## config.mk

```make
export PLATFORM = asap7
export DESIGN_NAME = uart_receiver
export DESIGN_NICKNAME = d
export VERILOG_FILES = /design/src/rtl/uart_receiver.sv
export SDC_FILE = /design/constraint.sdc
export NUM_CORES = 1
export LEC_CHECK = 0
export ABC_AREA = 1
export ABC_CLOCK_PERIOD_IN_PS = 298
export BUFFER_PORTS_ARGS = -buffer_cell BUFx4_ASAP7_75t_R
export CAP_MARGIN = 0
export CORE_UTILIZATION = 45
export CORNER = TC
export DETAILED_ROUTE_END_ITERATION = 8
export PLACE_DENSITY = 0.75
export REMOVE_ABC_BUFFERS = 1
export SLEW_MARGIN = 20
export SYNTH_ARGS = -nofsm -noshare
export SYNTH_HDL_FRONTEND = slang
export SYNTH_SLANG_ARGS = --single-unit
```

## constraint.sdc

```tcl
# times in ps, capacitances in fF
create_clock -name clk -period 298 [get_ports clk]
set_input_delay 44.7 -clock clk [delete_from_list [all_inputs] [get_ports clk]]
set_output_delay 44.7 -clock clk [all_outputs]
set_load 0.5 [all_outputs]
```

## src/rtl/uart_receiver.sv

```systemverilog
// ============================================================================
// Module   : uart_receiver
// Brief    : 8E1 UART receiver (start, 8 data LSB first, even parity, stop).
//            Optional 2-flop input synchronizer: define UART_RX_SYNC_EN.
// Revision : 1.0 - initial release
// ============================================================================
`default_nettype none

module uart_receiver #(
    parameter int CLKS_PER_BIT = 10
) (
    input  logic       clk,
    input  logic       reset,
    input  logic       i_rx,
    output logic [7:0] o_data_byte,
    output logic       o_data_valid,
    output logic       o_parity_err,
    output logic       o_frame_err,
    output logic       o_active
);

    localparam logic [15:0] LAST_CNT = 16'(CLKS_PER_BIT - 1);
    localparam logic [15:0] HALF_CNT = 16'((CLKS_PER_BIT - 1) / 2);

    localparam logic [2:0] S_IDLE      = 3'd0;
    localparam logic [2:0] S_START     = 3'd1;
    localparam logic [2:0] S_DATA      = 3'd2;
    localparam logic [2:0] S_PARITY    = 3'd3;
    localparam logic [2:0] S_STOP      = 3'd4;
    localparam logic [2:0] S_WAIT_HIGH = 3'd5;

    logic        rx_s;
    logic [2:0]  state;
    logic [15:0] counter;
    logic [2:0]  bit_index;
    logic [7:0]  buffer;
    logic        parity_bit;

`ifdef UART_RX_SYNC_EN
    logic sync_meta;
    logic sync_out;

    // Both flops reset high so the idle line is not mistaken for a start bit.
    always_ff @(posedge clk or negedge reset) begin
        if (!reset) begin
            sync_meta <= 1'b1;
            sync_out  <= 1'b1;
        end else begin
            sync_meta <= i_rx;
            sync_out  <= sync_meta;
        end
    end

    assign rx_s = sync_out;
`else
    assign rx_s = i_rx;
`endif

    always_ff @(posedge clk or negedge reset) begin
        if (!reset) begin
            state        <= S_IDLE;
            counter      <= 16'd0;
            bit_index    <= 3'd0;
            buffer       <= 8'h00;
            parity_bit   <= 1'b0;
            o_data_byte  <= 8'h00;
            o_data_valid <= 1'b0;
            o_parity_err <= 1'b0;
            o_frame_err  <= 1'b0;
            o_active     <= 1'b0;
        end else begin
            o_data_valid <= 1'b0;
            o_parity_err <= 1'b0;
            o_frame_err  <= 1'b0;

            case (state)
                S_IDLE: begin
                    counter   <= 16'd0;
                    bit_index <= 3'd0;
                    o_active  <= 1'b0;
                    if (!rx_s) begin
                        state    <= S_START;
                        o_active <= 1'b1;
                    end
                end

                S_START: begin
                    if (counter == HALF_CNT) begin
                        counter <= 16'd0;
                        if (!rx_s) begin
                            state <= S_DATA;
                        end else begin
                            // Start bit did not survive to mid-bit: a glitch.
                            state    <= S_IDLE;
                            o_active <= 1'b0;
                        end
                    end else begin
                        counter <= counter + 16'd1;
                    end
                end

                S_DATA: begin
                    if (counter == LAST_CNT) begin
                        counter           <= 16'd0;
                        buffer[bit_index] <= rx_s;
                        if (bit_index == 3'd7) begin
                            state <= S_PARITY;
                        end else begin
                            bit_index <= bit_index + 3'd1;
                        end
                    end else begin
                        counter <= counter + 16'd1;
                    end
                end

                S_PARITY: begin
                    if (counter == LAST_CNT) begin
                        counter    <= 16'd0;
                        parity_bit <= rx_s;
                        state      <= S_STOP;
                    end else begin
                        counter <= counter + 16'd1;
                    end
                end

                S_STOP: begin
                    if (counter == LAST_CNT) begin
                        counter  <= 16'd0;
                        o_active <= 1'b0;
                        if (rx_s) begin
                            o_data_byte  <= buffer;
                            o_data_valid <= 1'b1;
                            o_parity_err <= (parity_bit != ^buffer);
                            state        <= S_IDLE;
                        end else begin
                            o_frame_err <= 1'b1;
                            state       <= S_WAIT_HIGH;
                        end
                    end else begin
                        counter <= counter + 16'd1;
                    end
                end

                // A held-low (break) line must return high before a new start.
                S_WAIT_HIGH: begin
                    counter   <= 16'd0;
                    bit_index <= 3'd0;
                    if (rx_s) begin
                        state <= S_IDLE;
                    end
                end

                default: begin
                    state    <= S_IDLE;
                    o_active <= 1'b0;
                end
            endcase
        end
    end

endmodule

`default_nettype wire

```

## asap7_excerpts/config.mk

```make
# Some lines of asap7/config.mk
# The design's config.mk overrides what is set with ?=.
export DONT_USE_CELLS          = *x1p*_ASAP7* *xp*_ASAP7*
export DONT_USE_CELLS          += SDF* ICG*
export MIN_ROUTING_LAYER       ?= M2
export MIN_CLK_ROUTING_LAYER   ?= M4
export MAX_ROUTING_LAYER       ?= M7
```

## asap7_excerpts/tech.lef

```lef
# Some lines of asap7/lef/asap7_tech_1x_201209.lef
LAYER M1
  TYPE ROUTING ;
  DIRECTION VERTICAL ;
  PITCH 0.036 ;
  WIDTH 0.018 ;
END M1
LAYER M2
  TYPE ROUTING ;
  DIRECTION HORIZONTAL ;
  WIDTH 0.018 ;
  PITCH 0.045 0.036 ;
END M2
LAYER M3
  TYPE ROUTING ;
  DIRECTION VERTICAL ;
  PITCH 0.036 ;
  WIDTH 0.018 ;
END M3
LAYER M4
  TYPE ROUTING ;
  DIRECTION HORIZONTAL ;
  PITCH 0.048 ;
  WIDTH 0.024 ;
END M4
LAYER M5
  TYPE ROUTING ;
  DIRECTION VERTICAL ;
  PITCH 0.048 ;
  WIDTH 0.024 ;
END M5
LAYER M6
  TYPE ROUTING ;
  DIRECTION HORIZONTAL ;
  PITCH 0.064 ;
  WIDTH 0.032 ;
END M6
LAYER M7
  TYPE ROUTING ;
  DIRECTION VERTICAL ;
  PITCH 0.064 ;
  WIDTH 0.032 ;
  TYPE ROUTING ;
  DIRECTION VERTICAL ;
END M7
# Some lines of asap7/lef/asap7sc7p5t_28_R_1x_220121a.lef
SITE asap7sc7p5t
  CLASS CORE ;
  SIZE 0.054 BY 0.270 ;
END asap7sc7p5t
```

## asap7_excerpts/setRC.tcl

```tcl
# Some lines of asap7/setRC.tcl
# kohm/um and fF/um, for estimates until the routed wires are extracted.
set_layer_rc -layer M2 -resistance 4.62311E-02 -capacitance 1.84542E-01
set_layer_rc -layer M3 -resistance 3.63251E-02 -capacitance 1.53955E-01
set_layer_rc -layer M4 -resistance 2.03083E-02 -capacitance 1.89434E-01
set_layer_rc -layer M5 -resistance 1.93005E-02 -capacitance 1.71593E-01
set_layer_rc -layer M6 -resistance 1.18619E-02 -capacitance 1.76146E-01
set_layer_rc -layer M7 -resistance 1.25311E-02 -capacitance 1.47030E-01
set_wire_rc -signal -resistance 3.23151E-02 -capacitance 1.73323E-01
set_wire_rc -clock -resistance 5.13971E-02 -capacitance 1.44549E-01
```

## asap7_excerpts/cells.lib

```liberty
/* Excerpt of the cell library that the flow read, with its values unchanged. Cells: for some kinds
   of gate, the type with the most instances after synthesis of the first run. Some cells of the
   worst setup path after layout of the first run are included. Some of that path's arcs have their
   delay table, in full. The other tables are samples, cut to their first index points. Units and
   nominal conditions, the same in each file, are given once. Other cells, attributes and tables are
   omitted. */
/* asap7/lib/NLDM/asap7sc7p5t_INVBUF_RVT_TT_nldm_220122.lib.gz */
library (asap7sc7p5t_INVBUF_RVT_TT_nldm_211120) {
  delay_model : table_lookup;
  capacitive_load_unit (1,ff);
  leakage_power_unit : "1pW";
  time_unit : "1ps";
  voltage_unit : "1V";
  nom_temperature : 25;
  nom_voltage : 0.7;
  operating_conditions (PVT_0P7V_25C) {
    process : 1;
    temperature : 25;
    voltage : 0.7;
  }
  cell (INVx1_ASAP7_75t_R) {
    area : 0.04374;
    leakage_power () {
      value : 51.1588;
    }
    pin (Y) {
      direction : output;
      function : "!A";
    }
    pin (A) {
      direction : input;
      capacitance : 0.619928;
    }
  }
}
/* asap7/lib/NLDM/asap7sc7p5t_OA_RVT_TT_nldm_211120.lib.gz */
library (asap7sc7p5t_OA_RVT_TT_nldm_211120) {
  cell (OAI21x1_ASAP7_75t_R) {
    area : 0.11664;
    leakage_power () {
      value : 140.085;
    }
    pin (Y) {
      direction : output;
      function : "(!A1 * !A2) + (!B)";
    }
    pin (A1) {
      direction : input;
      capacitance : 1.1124;
    }
    pin (A2) {
      direction : input;
      capacitance : 0.952497;
    }
    pin (B) {
      direction : input;
      capacitance : 1.25069;
    }
  }
}
/* asap7/lib/NLDM/asap7sc7p5t_SEQ_RVT_TT_nldm_220123.lib */
library (asap7sc7p5t_SEQ_RVT_TT_nldm_220123) {
  power_lut_template (passive_power_template_7x1) {
    variable_1 : input_transition_time;
  }
  cell (DFFASRHQNx1_ASAP7_75t_R) {
    area : 0.37908;
    leakage_power () {
      value : 288.555;
    }
    pin (QN) {
      direction : output;
      function : "IQN";
    }
    pin (CLK) {
      direction : input;
      capacitance : 0.462899;
      internal_power () {
        when : "(!D * !RESETN * !SETN * !QN)";
        rise_power (passive_power_template_7x1) {
          index_1 ("5, 10");
          values ( \
            "0.267014, 0.264108" \
          );
        }
      }
    }
    pin (D) {
      direction : input;
      capacitance : 0.561679;
    }
    pin (RESETN) {
      direction : input;
      capacitance : 0.73979;
    }
    pin (SETN) {
      direction : input;
      capacitance : 1.07945;
    }
    ff (IQN,IQNN) {
      clear : "!SETN";
      clocked_on : "CLK";
      next_state : "!D";
      preset : "!RESETN";
    }
  }
}
/* asap7/lib/NLDM/asap7sc7p5t_SIMPLE_RVT_TT_nldm_211120.lib.gz */
library (asap7sc7p5t_SIMPLE_RVT_TT_nldm_211120) {
  lu_table_template (delay_template_7x7_x1) {
    variable_1 : input_net_transition;
    variable_2 : total_output_net_capacitance;
  }
  cell (AND3x2_ASAP7_75t_R) {
    area : 0.10206;
    pin (Y) {
      direction : output;
      function : "(A * B * C)";
      timing () {
        related_pin : "A";
        timing_sense : positive_unate;
        timing_type : combinational;
        cell_rise (delay_template_7x7_x1) {
          index_1 ("5, 10, 20, 40, 80, 160, 320");
          index_2 ("1.44, 2.88, 5.76, 11.52, 23.04, 46.08, 92.16");
          values ( \
            "26.8962, 31.1326, 38.1513, 50.4674, 73.7092, 119.483, 210.722", \
            "28.2226, 32.5626, 39.611, 51.8235, 75.1165, 120.817, 212.08", \
            "31.0709, 35.2807, 42.2934, 54.6271, 77.883, 123.658, 214.906", \
            "36.7671, 40.9843, 48.0089, 60.3513, 83.6053, 129.39, 220.644", \
            "45.1883, 49.5315, 56.6829, 69.2757, 92.564, 138.364, 229.634", \
            "56.9629, 61.4955, 68.6045, 81.1949, 104.723, 150.466, 242.074", \
            "72.672, 77.6638, 85.2566, 97.9025, 121.205, 167.017, 258.846" \
          );
        }
      }
    }
    pin (A) {
      direction : input;
      capacitance : 0.590458;
    }
    pin (B) {
      direction : input;
      capacitance : 0.550805;
    }
    pin (C) {
      direction : input;
      capacitance : 0.584114;
    }
  }
  cell (NAND2x1_ASAP7_75t_R) {
    area : 0.08748;
    leakage_power () {
      value : 91.2355;
    }
    pin (Y) {
      direction : output;
      function : "(!A) + (!B)";
    }
    pin (A) {
      direction : input;
      capacitance : 0.990183;
    }
    pin (B) {
      direction : input;
      capacitance : 0.990331;
    }
  }
  cell (NAND2x2_ASAP7_75t_R) {
    area : 0.1458;
    pin (Y) {
      direction : output;
      function : "(!A) + (!B)";
      timing () {
        related_pin : "B";
        timing_sense : negative_unate;
        timing_type : combinational;
        cell_rise (delay_template_7x7_x1) {
          index_1 ("5, 10, 20, 40, 80, 160, 320");
          index_2 ("1.44, 2.88, 5.76, 11.52, 23.04, 46.08, 92.16");
          values ( \
            "8.55846, 11.6375, 17.5814, 29.141, 52.0179, 97.6616, 188.907", \
            "10.295, 13.3457, 19.2224, 30.8196, 53.7091, 99.3381, 190.594", \
            "13.4508, 16.9193, 22.8014, 34.3481, 57.3793, 103.087, 194.19", \
            "17.9853, 22.6464, 30.0821, 42.0118, 64.8345, 110.384, 201.503", \
            "24.4276, 30.8978, 40.9095, 56.0028, 79.8764, 125.16, 216.191", \
            "33.6499, 42.5444, 56.2274, 77.4247, 108.551, 155.981, 247.081", \
            "47.8284, 59.1631, 78.1231, 107.036, 149.713, 212.42, 307.624" \
          );
        }
      }
    }
    pin (A) {
      direction : input;
      capacitance : 1.92205;
    }
    pin (B) {
      direction : input;
      capacitance : 2.03952;
    }
  }
  cell (NOR2x2_ASAP7_75t_R) {
    area : 0.1458;
    pin (Y) {
      direction : output;
      function : "(!A * !B)";
      timing () {
        related_pin : "A";
        timing_sense : negative_unate;
        timing_type : combinational;
        cell_fall (delay_template_7x7_x1) {
          index_1 ("5, 10, 20, 40, 80, 160, 320");
          index_2 ("1.44, 2.88, 5.76, 11.52, 23.04, 46.08, 92.16");
          values ( \
            "8.76278, 11.2455, 16.0231, 25.4734, 44.2764, 81.7924, 156.787", \
            "10.4477, 12.9059, 17.7242, 27.2258, 45.9804, 83.4659, 158.431", \
            "13.5865, 16.426, 21.2654, 30.7164, 49.3939, 86.9304, 161.945", \
            "18.053, 21.9103, 27.9938, 37.7915, 56.8479, 94.0475, 168.771", \
            "24.284, 29.2631, 37.7358, 50.7992, 71.1425, 108.77, 183.167", \
            "32.8852, 39.7277, 51.1371, 69.0059, 96.1744, 137.75, 212.391", \
            "44.9719, 53.9471, 69.1675, 93.7369, 130.099, 186.405, 269.296" \
          );
        }
      }
    }
    pin (A) {
      direction : input;
      capacitance : 1.93079;
    }
    pin (B) {
      direction : input;
      capacitance : 2.05083;
    }
  }
}
```

# The excerpt's cells in the synthesized netlist of the first run
synth_cell_usage:
  columns: ["cell_type", "count", "total_area_um2"]
  rows:
  - ["NAND2x1", 51, 4.461]
  - ["DFFASRHQNx1", 43, 16.300]
  - ["INVx1", 43, 1.881]
  - ["OAI21x1", 31, 3.616]
  - ["NOR2x2", 12, 1.750]
  - ["NAND2x2", 4, 0.583]
  - ["AND3x2", 1, 0.102]
  - ["types not in the excerpt (23)", 122, 13.589]
  - ["total", 307, 42.282]

# Cell delays on the worst setup path of the routed design of the first run
# Loads are pin plus wire capacitance. Wire resistance can move a delay away from a plain table lookup.
layout_path_start:
  path_type: "reg-to-reg"
  launch_clk_at_ps: 54.9
layout_path_arcs:
  columns: ["cell_type", "arc", "edge_in_out", "wire_delay_in_ps", "input_transition_ps", "load_cap_fF", "cell_delay_ps", "out_arrival_ps"]
  rows:
  - ["DFFASRHQNx1", "CLK to QN", "rise to fall", 0.0, 39.1, 5.15, 88.2, 143.1]
  - ["INVx2", "A to Y", "fall to rise", 0.3, 54.9, 4.10, 26.4, 169.8]
  - ["AND3x2", "A to Y", "rise to rise", 0.2, 32.1, 3.33, 39.8, 209.7]
  - ["OAI21x1", "B to Y", "rise to fall", 0.2, 23.6, 2.08, 17.8, 227.7]
  - ["NAND2x2", "B to Y", "fall to rise", 0.2, 21.0, 7.31, 26.0, 253.9]
  - ["NOR2x2", "A to Y", "rise to fall", 0.4, 40.3, 1.42, 18.0, 272.3]
  - ["BUFx3", "A to Y", "fall to fall", 0.1, 17.1, 12.31, 33.6, 306.0]
  - ["NOR3x1", "B to Y", "fall to rise", 1.3, 34.2, 0.60, 16.8, 324.1]
layout_capture:
  arrival_time_ps: 324.1
  required_time_ps: 333.9
  slack_ps: 9.8

==> impl_results.md, run 1 <==
- Area grow syn2layout: 15.0%
- DRC violations left: 0
- Hold Path Sink: o_active$_DFFE_PN0P_
- Vias in the first global route: between 2k and 2.5k
- FP Rows: 35
- Worst hold path type: primary input to flip-flop
- Die ar.: 137 um2
- Vias: 2,558
- CP Capture Type: flip-flop
- Vias per cell: 5.67
- Worst-case clock skew: roughly 6.6 ps
- Root Driver: BUFx2
- Setup CP Type: flip-flop to flip-flop
- Routed WL per cell: around 1.4 um
- Top post-synthesis cells by area: DFFASRHQNx1 (39%), NAND2x1 (11%), OAI21x1 (8.6%)
- Die H: roughly 12 um
- Logic pwr share: 48.1%
- Data required, critical path: around 330 ps
- # diodes: 0
- WP data arrival: around 320 ps
- PortBufs: 14
- Internal power: roughly 240 uW
- Total power: about 450 uW
- Hpwl dp: slightly below 500 um
- Leak: between 30 and 40 nW
- Core area: 91.3 um2
- Average size of a mapped cell: between 0.1 and 0.15 um2
- Startpoint types: flip-flop
- Hold path cells: 2
- Drt pass-1 iters: 2
- R2r endpoint: counter[7]$_DFFE_PN0P_
- TritonCTS buffer count: 5
- Worst slew pin tran: between 100 and 150 ps
- Top-area cell type share of the netlist area: around 39%
- R2R Setup Slk: about 10 ps
- Pin count of the biggest net entering global routing: between 40 and 50
- Worst r2r src: state[2]$_DFFE_PN0P_
- Post-synth top cells: NAND2x1 (51), DFFASRHQNx1 (43), INVx1 (43)
- FF-to-FF path depth: 7
- GRT Total Usage: around 6%
- Hold_sp: i_rx
- CTS tree: done
- Clock Latency Late Sink: approximately 56 ps
- Post-synthesis register bit count: 43
- Cells after Synth: around 310
- Fmax: roughly 3500 MHz
- Max Cap Viol: 0
- Period Utilization, post-route: 96.7%
- Initial DRC count: 62
- CTS Buffer Depth: 2
- P per Cell Area: between 9000 and 10,000 nW/um2
- Status: completed
- Final wirelength: slightly above 600 um
- Util after Layout: about 53%
- Initial Utilization: 46.3%
- H-Tree Depth: 2
- Synthesized area: ~42 um2
- Peak VDD IR: about 3700 uV
- Yosys cell types: 30
- Final Hold Fails: 0
- Number of fillers in the final layout: approximately 480
- Sw Ratio: 48.0%
- Yosys warns: 1
- Ys async rst share: 100%
- Slew Limit Fails: 0
- Final setup viols: 0
- Share of layout cells above drive strength 1: ~25%
- Post-synth top area cell: DFFASRHQNx1
- Most common cell in the synthesized netlist: NAND2x1
- P_sw: about 220 uW
- Placer Congestion: between 0.5 and 0.6
- IO Pins: 15
- Sum of negative setup slack: 0 ps
- Post-CTS Resized: 0
- Ys flop type: DFFASRHQNx1
- Clock sinks: between 40 and 50
- Tmin final: 288 ps
- Remaining global-route overflow: 0
- Clk slew on worst S/H paths: 39 ps
- Die Wd: 11.7 um
- Nets: around 380
- Antenna-violating nets left: 0
- First-pass GRT wire length: roughly 1100 um
- Sequential share of the synthesized area: between 30% and 40%
- Clk network pwr share: between 10% and 20%
- Worst-path maximum fanout: 8
- Slew headroom: between 60% and 70%
- Seq pwr share: 34.2%
[layout make-up]
type / instances / area [um2] / share of cell area (%)
flip-flops and latches: 43 / 16.3 / 33.5
clock inverters: 2 / 0.146 / 0.300
repair buffers: 29 / 2.78 / 5.73
multi-input cells: 210 / 22.8 / 46.9
well taps: 70 / 2.04 / 4.20
tie cells: 43 / 1.88 / 3.87
inverters: 48 / 2.26 / 4.65
clock buffers: 6 / 0.437 / 0.899
[metrics by stage]
| stage | hold WS (ps) | setup slack [ps] | std cells | cell area (um2) |
|---|---|---|---|---|
| after global placement | 56.5 | 15.6 | 441 | 47.9 |
| after CTS | 10.2 | 5.18 | 450 | 48.6 |
| final | 12.6 | 9.80 | 451 | 48.6 |
| after detailed placement | 57.0 | 8.97 | 441 | 47.9 |
| after floorplan | 23.5 | -21.7 | 344 | 43.2 |
| after global routing | 10.1 | -1.07 | 451 | 48.6 |
[registers in the layout (all words and copies together), names as in the netlist]
name          flops
bit_index         3
buffer            8
counter          16
o_active          1
o_data_byte       8
o_data_valid      1
o_frame_err       1
o_parity_err      1
parity_bit        1
state             3
[kinds of logic after synthesis]
| family | count (synthesis) | synth area share, % |
|---|---|---|
| DFF | 43 | 38.6 |
| xor gates and xnor gates | 14 | 5.31 |
| and+or+nand+nor | 144 | 35.0 |
| AOI/OAI and AO/OA | 52 | 13.6 |
| buffers and inverters | 53 | 7.45 |
| other | 1 | 0.103 |
[critical path, stage by stage (launching register included)]
cell and delay (ps):
DFFASRHQNx1 88, INVx2 26, AND3x2 40, OAI21x1 18, NAND2x2 26, NOR2x2 18, BUFx3 34, NOR3x1 17
[placed cells by master (no fill, tap or decap)]
| cell | n |
|---|---|
| OA21x2 | 7 |
| OR3x1 | 3 |
| OAI21x1 | 31 |
| OR2x2 | 1 |
| NAND2x1 | 51 |
| INVx5 | 1 |
| TIEHIx1 | 43 |
| DFFASRHQNx1 | 43 |
| OR4x1 | 1 |
| AOI21x1 | 3 |
| OAI22x1 | 1 |
| INVx2 | 2 |
| XNOR2x2 | 2 |
| NAND2x2 | 4 |
| AND3x1 | 10 |
| BUFx6f | 1 |
| NOR2x1 | 30 |
| AND3x2 | 1 |
| INVx1 | 43 |
| INVx3 | 3 |
| AND2x2 | 14 |
| BUFx2 | 7 |
| NOR2x2 | 12 |
| AO21x1 | 9 |
| AO22x1 | 1 |
| BUFx4 | 14 |
| BUFx3 | 13 |
| XOR2x2 | 12 |
| INVx4 | 1 |
| NOR3x1 | 5 |
| NAND3x1 | 12 |
[how the worst max path moves through the flow]
stage / startpoint / endpoint / slack (ps) / cells after the start
floorplan: counter[3]$_DFFE_PN0P_ / o_parity_err$_DFF_PN0_ / -22 / 8
global placement: counter[0]$_DFFE_PN0P_ / counter[10]$_DFFE_PN0P_ / 16 / 9
detailed placement: state[2]$_DFFE_PN0P_ / counter[10]$_DFFE_PN0P_ / 9 / 7
CTS: state[2]$_DFFE_PN0P_ / counter[10]$_DFFE_PN0P_ / 5 / 7
global route: state[2]$_DFFE_PN0P_ / counter[7]$_DFFE_PN0P_ / -1 / 7
finish: state[2]$_DFFE_PN0P_ / counter[7]$_DFFE_PN0P_ / 10 / 7
[timing repair]
action / in CTS / in global routing
hold buffers: 1 / 0
setup buffers: 0 / 1
endpoints found under the setup margin: 0 / 10
endpoints found under the hold margin: 1 / 0
[power groups by stage]
stage	registers [mW]	logic (mW)	clock network, mW
after global placement	0.160	0.217	0
after detailed placement	0.161	0.218	0
after global routing	0.157	0.230	0.0862
after floorplan	0.160	0.180	0
after CTS	0.156	0.219	0.0829
final	0.156	0.219	0.0804
[per-layer routing]
layer	vias up	routed length (um)	global-route usage, %
M7	-	0	0
M6	0	0	0
M5	0	9	1.37
M4	9	39	1.65
M3	70	325	12.8
M2	1423	236	12.6
M1	1056	-	-
Power figures use the tool's default switching activity.
==> run 2: changes to the inputs <==
--- a/config.mk
+++ b/config.mk
@@ -5,15 +5,14 @@
 export SDC_FILE = /design/constraint.sdc
 export NUM_CORES = 1
 export LEC_CHECK = 0
-export ABC_AREA = 1
 export ABC_CLOCK_PERIOD_IN_PS = 298
 export BUFFER_PORTS_ARGS = -buffer_cell BUFx4_ASAP7_75t_R
 export CAP_MARGIN = 0
 export CORE_UTILIZATION = 45
 export CORNER = TC
 export DETAILED_ROUTE_END_ITERATION = 8
+export MAX_ROUTING_LAYER = M5
 export PLACE_DENSITY = 0.75
-export REMOVE_ABC_BUFFERS = 1
 export SLEW_MARGIN = 20
 export SYNTH_ARGS = -nofsm -noshare
 export SYNTH_HDL_FRONTEND = slang
==> run 2 against run 1 <==
Die area decreased by 12%. Clock-buffer cell count up 2. Hold slack improved by 2.4 ps. Sequential share of layout area up 4.0 points. Critical path type unchanged. Largest power group is now sequential cells.
==> impl_results.md, run 2 <==
- Ys async rst share: 100% (unchanged)
- Post-synth top area cell: DFFASRHQNx1
- Total power: 212 uW (-53%)
- Top reg by flops: counter
- Vias in the first global route: 2,154 (-12%)
- Clock sinks: 43 (unchanged)
- First-pass GRT wire length: 972 um (-8.8%)
- CP cell instances: OR4x1 -> OR5x1 -> OR4x1 -> XOR2x2 -> AND2x4
- Slew headroom: 66.3% (-1.6 points)
- Startpoint types: flip-flop
- Ys flop type: DFFASRHQNx1
- Cells after Synth: 243 (-21%)
- CTS tree: done
- Sum of negative setup slack: 0 ps (unchanged)
- Setup CP Type: flip-flop to flip-flop
- Most common cell in the synthesized netlist: DFFASRHQNx1
- IO Pins: 15 (unchanged)
- Die Wd: 10.9 um (-6.4%)
- GRT Total Usage: 7.87% (+2.0 points)
- Core area: 77.0 um2 (-16%)
- CP max-delay cell: DFFASRHQNx1
- Post-synthesis register bit count: 43 (unchanged)
- Util after Layout: 56.4% (+3.2 points)
- Placer Congestion: 0.587 (+11%)
- Initial Utilization: 46.7% (+0.44 points)
- Clk slew on worst S/H paths: 37 ps (-2 ps)
- Vias: 2,353 (-8.0%)
- Routed WL per cell: 1.44 um (+6.0%)
- Antenna-violating nets left: 0 (unchanged)
- H-Tree Depth: 2 (unchanged)
- DRC violations left: 0 (unchanged)
- CTS Buffer Depth: 2 (unchanged)
- Area grow syn2layout: 20.8%
- Pin count of the biggest net entering global routing: 44 (unchanged)
- TritonCTS buffer count: 5 (unchanged)
- Final Hold Fails: 0 (unchanged)
- Yosys warns: 1 (unchanged)
- Vias per cell: 6.03 (+6.4%)
- RSZ-0062 raised after global routing: true
- Post-synth top cells: DFFASRHQNx1 (43), NAND2x1 (27), INVx1 (21)
- Crit path largest cell delay: 76 ps (-12 ps)
- Top-area cell type share of the netlist area: 45.3% (+6.8 points)
- Top post-synthesis cells by area: DFFASRHQNx1 (45%), NAND2x1 (6.6%), AND3x1 (3.9%)
- Most frequent cells in the layout: DFFASRHQNx1 (43), TIEHIx1 (43), NAND2x1 (27), BUFx3 (27), INVx1 (21)
- Yosys cell types: 33 (+10%)
- Register Area: 16.3 um2 (unchanged)
- Area of the multi-input gates: 17.6 um2 (-23%)
- Leak: 39.2 nW (-0.20%)
- Initial DRC count: 64 (+3.2%)
- Sequential share of the synthesized area: 45.3% (+6.8 points)
- Remaining global-route overflow: 0 (unchanged)
- # diodes: 0 (unchanged)
- Fmax: 3410 MHz (-1.6%)
- Tmin final: 293 ps (+4.64 ps)
- WP data arrival: 331 ps (+7 ps)
- Nets: 328 (-14%)
- Peak VDD IR: 2170 uV (-42%)
- Synthesized area: 36.0 um2 (-15%)
- Data required, critical path: 336 ps (+2 ps)
- P per Cell Area: 4870 nW/um2 (-48%)
- Final setup viols: 0 (unchanged)
- Worst hold path type: primary input to async pin
- Max FFs per register: 16 (unchanged)
- Worst slew pin tran: 108 ps (+5.05 ps)
- Final wirelength: 561 um (-8.3%)
- Share of layout cells above drive strength 1: 32.2% (+7.3 points)
- Worst-path maximum fanout: 5 (-3)
- Clock Latency Late Sink: 53 ps (-3 ps)
- Status: completed
- Root Driver: BUFx2
- Number of fillers in the final layout: 407 (-16%)
- Hpwl dp: 427 um (-12%)
- Period Utilization, post-route: 98.3% (+1.6 points)
- Die ar.: 120 um2 (-12%)
- FP Rows: 32 (-8.6%)
- Max Cap Viol: 0 (unchanged)
- Die H: 10.9 um (-6.4%)
- Drt pass-1 iters: 4 (+2)
- Slew Limit Fails: 0 (unchanged)
- Worst-case clock skew: 4.79 ps (-1.82 ps)
- Average size of a mapped cell: 0.148 um2 (+7.5%)
- Largest regs: counter x16, buffer x8, o_data_byte x8
- CP Capture Type: flip-flop
- PortBufs: 14 (unchanged)
- Cell mode on critical path: OR4x1
[run 2: cell count changes in the layout (fill, tap and decap cells not counted), sizes merged, moves of 6 or more]
| cell | change |
|---|---|
| AND4 | +8 |
| AND5 | +7 |
| AO21 | +6 |
| BUF | +17 |
| INV | -29 |
| NAND2 | -28 |
| NAND3 | -11 |
| NOR2 | -30 |
| OAI21 | -26 |
| OR4 | +6 |
| XNOR2 | +6 |
| XOR2 | -6 |
[run 2: worst max-delay path: cells and delay by family, from the launching register on]
family                    cells  cell delay (ps)
xor gates and xnor gates      1               36
DFF                           1               76
and+or+nand+nor               4              166
[run 2: path summary, 6_finish.rpt]
path,slack (ps),depth (start not counted),from,end
setup / recovery,5,5,counter[1]$_DFFE_PN0P_,counter[11]$_DFFE_PN0P_
hold / removal,15,2,reset,counter[0]$_DFFE_PN0P_
setup reg to reg,5,5,counter[1]$_DFFE_PN0P_,counter[11]$_DFFE_PN0P_
hold reg to reg,55,1,o_active$_DFFE_PN0P_,o_active$_DFFE_PN0P_
max in group asynchronous,246,2,reset,counter[15]$_DFFE_PN0P_
min in group clk,20,2,i_rx,parity_bit$_DFFE_PN0P_
[run 2: layer usage]
metal  wire length (um)  track usage, %  vias up
M3                  282            11.8       79
M2                  231            14.5     1315
M4                   37            1.76        7
M5                    9            1.41        0
M6                    0               -        0
M1                    -               -      952
M7                    0               -        -
[run 2: cells by family after synthesis]
family / Yosys count / share of synthesized area (%)
DFF: 43 / 45.3
AOI/OAI and AO/OA: 43 / 12.7
and+or+nand+nor: 110 / 29.9
buffers and inverters: 32 / 5.67
other: 1 / 0.122
xor gates and xnor gates: 14 / 6.28
[run 2: what timing repair did]
item                                   in CTS  in global routing
hold buffers                                0                  1
gates resized for setup                     0                  1
endpoints found under the hold margin       0                  1
setup buffers                               1                  4
setup endpoints to repair                   2                  5
gates cloned                                0                  0
pin swaps                                   2                  4
[run 2: per-stage QoR]
| stage | hold WS (ps) | area, um2 | setup WS, ps | instances |
|---|---|---|---|---|
| 6_report | 15.0 | 43.4 | 5.16 | 390 |
| 5_1_grt | 14.1 | 43.4 | -3.44 | 390 |
| 4_1_cts | 3.01 | 43.0 | 1.18 | 385 |
| 3_5_place_dp | 57.4 | 42.2 | 1.90 | 376 |
| 3_3_place_gp | 56.3 | 42.2 | 5.44 | 376 |
| 2_1_floorplan | 23.5 | 37.8 | -2.17 | 285 |
[run 2: layout make-up]
| cell class | count | area share [%] |
|---|---|---|
| sequential | 43 | 37.5 |
| multi-input combinational | 167 | 40.5 |
| inverter | 21 | 2.11 |
| tap | 64 | 4.30 |
| tie | 43 | 4.33 |
| timing repair buffer | 44 | 9.57 |
| clock buffer | 8 | 1.64 |
[run 2: report_power, final]
part / total, mW / internal, mW / switching, mW
Clock: 0.0901 / 0.0377 / 0.0524
Combinational: 0.0145 / 0.00481 / 0.00965
Sequential: 0.107 / 0.106 / 0.00109
Total: 0.212 / 0.148 / 0.0632
==> run 3: changes to the inputs <==
--- a/config.mk
+++ b/config.mk
@@ -8,11 +8,11 @@
 export ABC_CLOCK_PERIOD_IN_PS = 298
 export BUFFER_PORTS_ARGS = -buffer_cell BUFx4_ASAP7_75t_R
 export CAP_MARGIN = 0
-export CORE_UTILIZATION = 45
+export CORE_UTILIZATION = 60
 export CORNER = TC
 export DETAILED_ROUTE_END_ITERATION = 8
 export MAX_ROUTING_LAYER = M5
-export PLACE_DENSITY = 0.75
+export PLACE_DENSITY = 0.89
 export SLEW_MARGIN = 20
 export SYNTH_ARGS = -nofsm -noshare
 export SYNTH_HDL_FRONTEND = slang
==> run 3 against run 2 <==
The run now ends with negative hold slack unresolved. Final area down 2.0%. Non-clock buffer count down 7. Combinational power about the same. Setup slack better by 0.96 ps. Wire length up 2.0%. Clock skew up 0.61 ps. Flip-flop and latch count unchanged. Register-to-register slack about the same.
==> impl_results.md, run 3 (synthesis results as in run 2) <==
- Vias in the first global route: 2,185 (+1.4%)
- Peak VDD IR: 1640 uV (-25%)
- Routed WL per cell: 1.52 um (+5.8%)
- Core area: 58.0 um2 (-25%)
- Share of layout cells above drive strength 1: 30.3% (-1.9 points)
- Area grow syn2layout: 18.3%
- Vias: 2,407 (+2.3%)
- Final Hold Fails: 4 (+4)
- Nets: 322 (-1.8%)
- GRT Total Usage: 9.72% (+1.8 points)
- FF-to-FF path depth: 5 (unchanged)
- Slew headroom: 67.7% (+1.3 points)
- Final wirelength: 572 um (+2.0%)
- Failing checks: negative hold slack
- Max Cap Viol: 0 (unchanged)
- Max FFs per register: 16 (unchanged)
- Clock sinks: 43 (unchanged)
- Status: complete, but fails checks
- Startpoint types: flip-flop
- DRC violations left: 0 (unchanged)
- Crit path largest cell delay: 69 ps (-7 ps)
- Hold-fix buffers, CTS: 0 (unchanged)
- Worst slew pin tran: 103 ps (-4.30 ps)
- Top Layer Used: M5
- Post-CTS Resized: 0 (unchanged)
- Die H: 9.74 um (-11%)
- Most frequent cells in the layout: DFFASRHQNx1 (43), TIEHIx1 (43), NAND2x1 (27)
- Slew Limit Fails: 0 (unchanged)
- Worst hold path type: primary input to async pin
- R2R Setup Slk: 6 ps (about the same)
- H-Tree Depth: 2 (unchanged)
- CP max-delay cell: DFFASRHQNx1
- Placed instance area: 41.6 um2 (-1.3%)
- CTS tree: done
- Placer Congestion: 0.593 (+1.1%)
- Hpwl dp: 430 um (+0.77%)
- Final Non-Filler Cells: 376 (-3.6%)
- WL M2: 215 um (-6.9%)
- Antenna-violating nets left: 0 (unchanged)
- TritonCTS buffer count: 5 (unchanged)
- Worst r2r src: counter[0]$_DFFE_PN0P_
- Die ar.: 94.9 um2 (-21%)
- Clock Latency Late Sink: 55 ps (+2 ps)
- Die Wd: 9.74 um (-11%)
- Data required, critical path: 337 ps (about the same)
- RSZ-0062 raised after global routing: false
- CP cell instances: OR4x1 -> OR4x2 -> OR5x1 -> XOR2x2 -> AND2x4
- FP Rows: 28 (-13%)
- Initial DRC count: 63 (-1.6%)
- PortBufs: 14 (unchanged)
- Clk slew on worst S/H paths: 40 ps (+3 ps)
- Period Utilization, post-route: 97.9% (-0.32 points)
- # diodes: 0 (unchanged)
- Worst hold slack: -1.46 ps (-16.5 ps)
- WP data arrival: 331 ps (about the same)
- Total power: 200 uW (-5.6%)
- M3 wire length: 292 um (+3.5%)
- CP Capture Type: flip-flop
- Placed Cells: 365 (-2.9%)
- CTS Buffer Depth: 2 (unchanged)
- Fmax: 3430 MHz (+0.33%)
- Fin area: 42.5 um2 (-2.0%)
- Leak: 37.6 nW (-4.2%)
- First-pass GRT wire length: 947 um (-2.6%)
- Top reg by flops: counter
- R2r endpoint: counter[15]$_DFFE_PN0P_
- Initial Utilization: 62.0% (+15 points)
- Worst-path maximum fanout: 6 (+1)
- Pin count of the biggest net entering global routing: 44 (unchanged)
- P per Cell Area: 4700 nW/um2 (-3.6%)
- Number of fillers in the final layout: 301 (-26%)
- Vias per cell: 6.40 (+6.1%)
- Root Driver: BUFx2
- Tmin final: 292 ps (-0.955 ps)
- Worst-case clock skew: 5.39 ps (+0.605 ps)
- Final setup viols: 0 (unchanged)
- Util after Layout: 73.4% (+17 points)
- Setup CP Type: flip-flop to flip-flop
- Remaining global-route overflow: 0 (unchanged)
- IO Pins: 15 (unchanged)
- M4 wire len: 55 um (+49%)
- Drt pass-1 iters: 3 (-1)
- Largest regs: counter x16, buffer x8, o_data_byte x8
==> run 3: cell types whose count changed in the layout (fill, tap and decap cells not counted) <==
cell,before,now
BUFx10,1,0
BUFx6f,2,1
AO221x1,0,1
INVx3,0,2
AND3x2,1,0
BUFx3,27,22
BUFx2,8,6
AND3x1,15,16
==> run 3: final cells by class <==
cell class / instances / area [um2] / share of cell area (%)
multi-input cells: 168 / 17.7 / 41.7
flip-flops and latches: 43 / 16.3 / 38.3
repair buffers: 37 / 3.50 / 8.22
tie cells: 43 / 1.88 / 4.42
well taps: 56 / 1.63 / 3.84
inverters: 21 / 0.919 / 2.16
clock buffers: 6 / 0.437 / 1.03
clock inverters: 2 / 0.146 / 0.343
==> run 3: worst max path at each step <==
stage	slack [ps]	endpoint	cells after the start	from
final	6	counter[15]$_DFFE_PN0P_	5	counter[0]$_DFFE_PN0P_
after CTS	3	state[0]$_DFFE_PN0P_	6	counter[1]$_DFFE_PN0P_
after detailed placement	1	counter[9]$_DFFE_PN0P_	5	counter[7]$_DFFE_PN0P_
after global routing	2	state[0]$_DFFE_PN0P_	6	counter[0]$_DFFE_PN0P_
after global placement	4	counter[0]$_DFFE_PN0P_	5	counter[7]$_DFFE_PN0P_
after floorplan	-2	counter[15]$_DFFE_PN0P_	5	counter[1]$_DFFE_PN0P_
==> run 3: worst max-delay path, delay by kind of cell, from the launching register on <==
kind | cells | cell delay, ps
xor+xnor | 1 | 36
flops | 1 | 69
simple gates | 4 | 172
==> run 3: metrics by stage <==
| step | setup TNS [ps] | hold WS, ps | setup slack [ps] |
|---|---|---|---|
| 2_1_floorplan | -2.17 | 23.5 | -2.17 |
| 3_3_place_gp | 0 | 56.3 | 4.01 |
| 3_5_place_dp | 0 | 57.0 | 1.23 |
| 4_1_cts | 0 | 1.39 | 2.95 |
| 5_1_grt | 0 | 0.850 | 2.18 |
| 6_report | 0 | -1.46 | 6.12 |
==> run 3: what timing repair did <==
item,CTS,global route
cloned,0,1
setup buffers,2,0
endpoints found under the setup margin,5,6
pin swaps,0,4
==> run 3: power by group <==
| group | internal [mW] | switching [mW] | leakage [nW] | total [mW] |
|---|---|---|---|---|
| clock network | 0.0232 | 0.0551 | 0.563 | 0.0783 |
| logic | 0.00464 | 0.00977 | 30.3 | 0.0144 |
| registers | 0.106 | 0.00114 | 6.76 | 0.107 |
==> run 3: per-layer routing <==
metal	track usage, %	up-vias
M1	-	944
M2	17.8	1318
M3	15.2	134
M4	1.86	11
M5	1.45	0
M6	-	0
M7	-	-
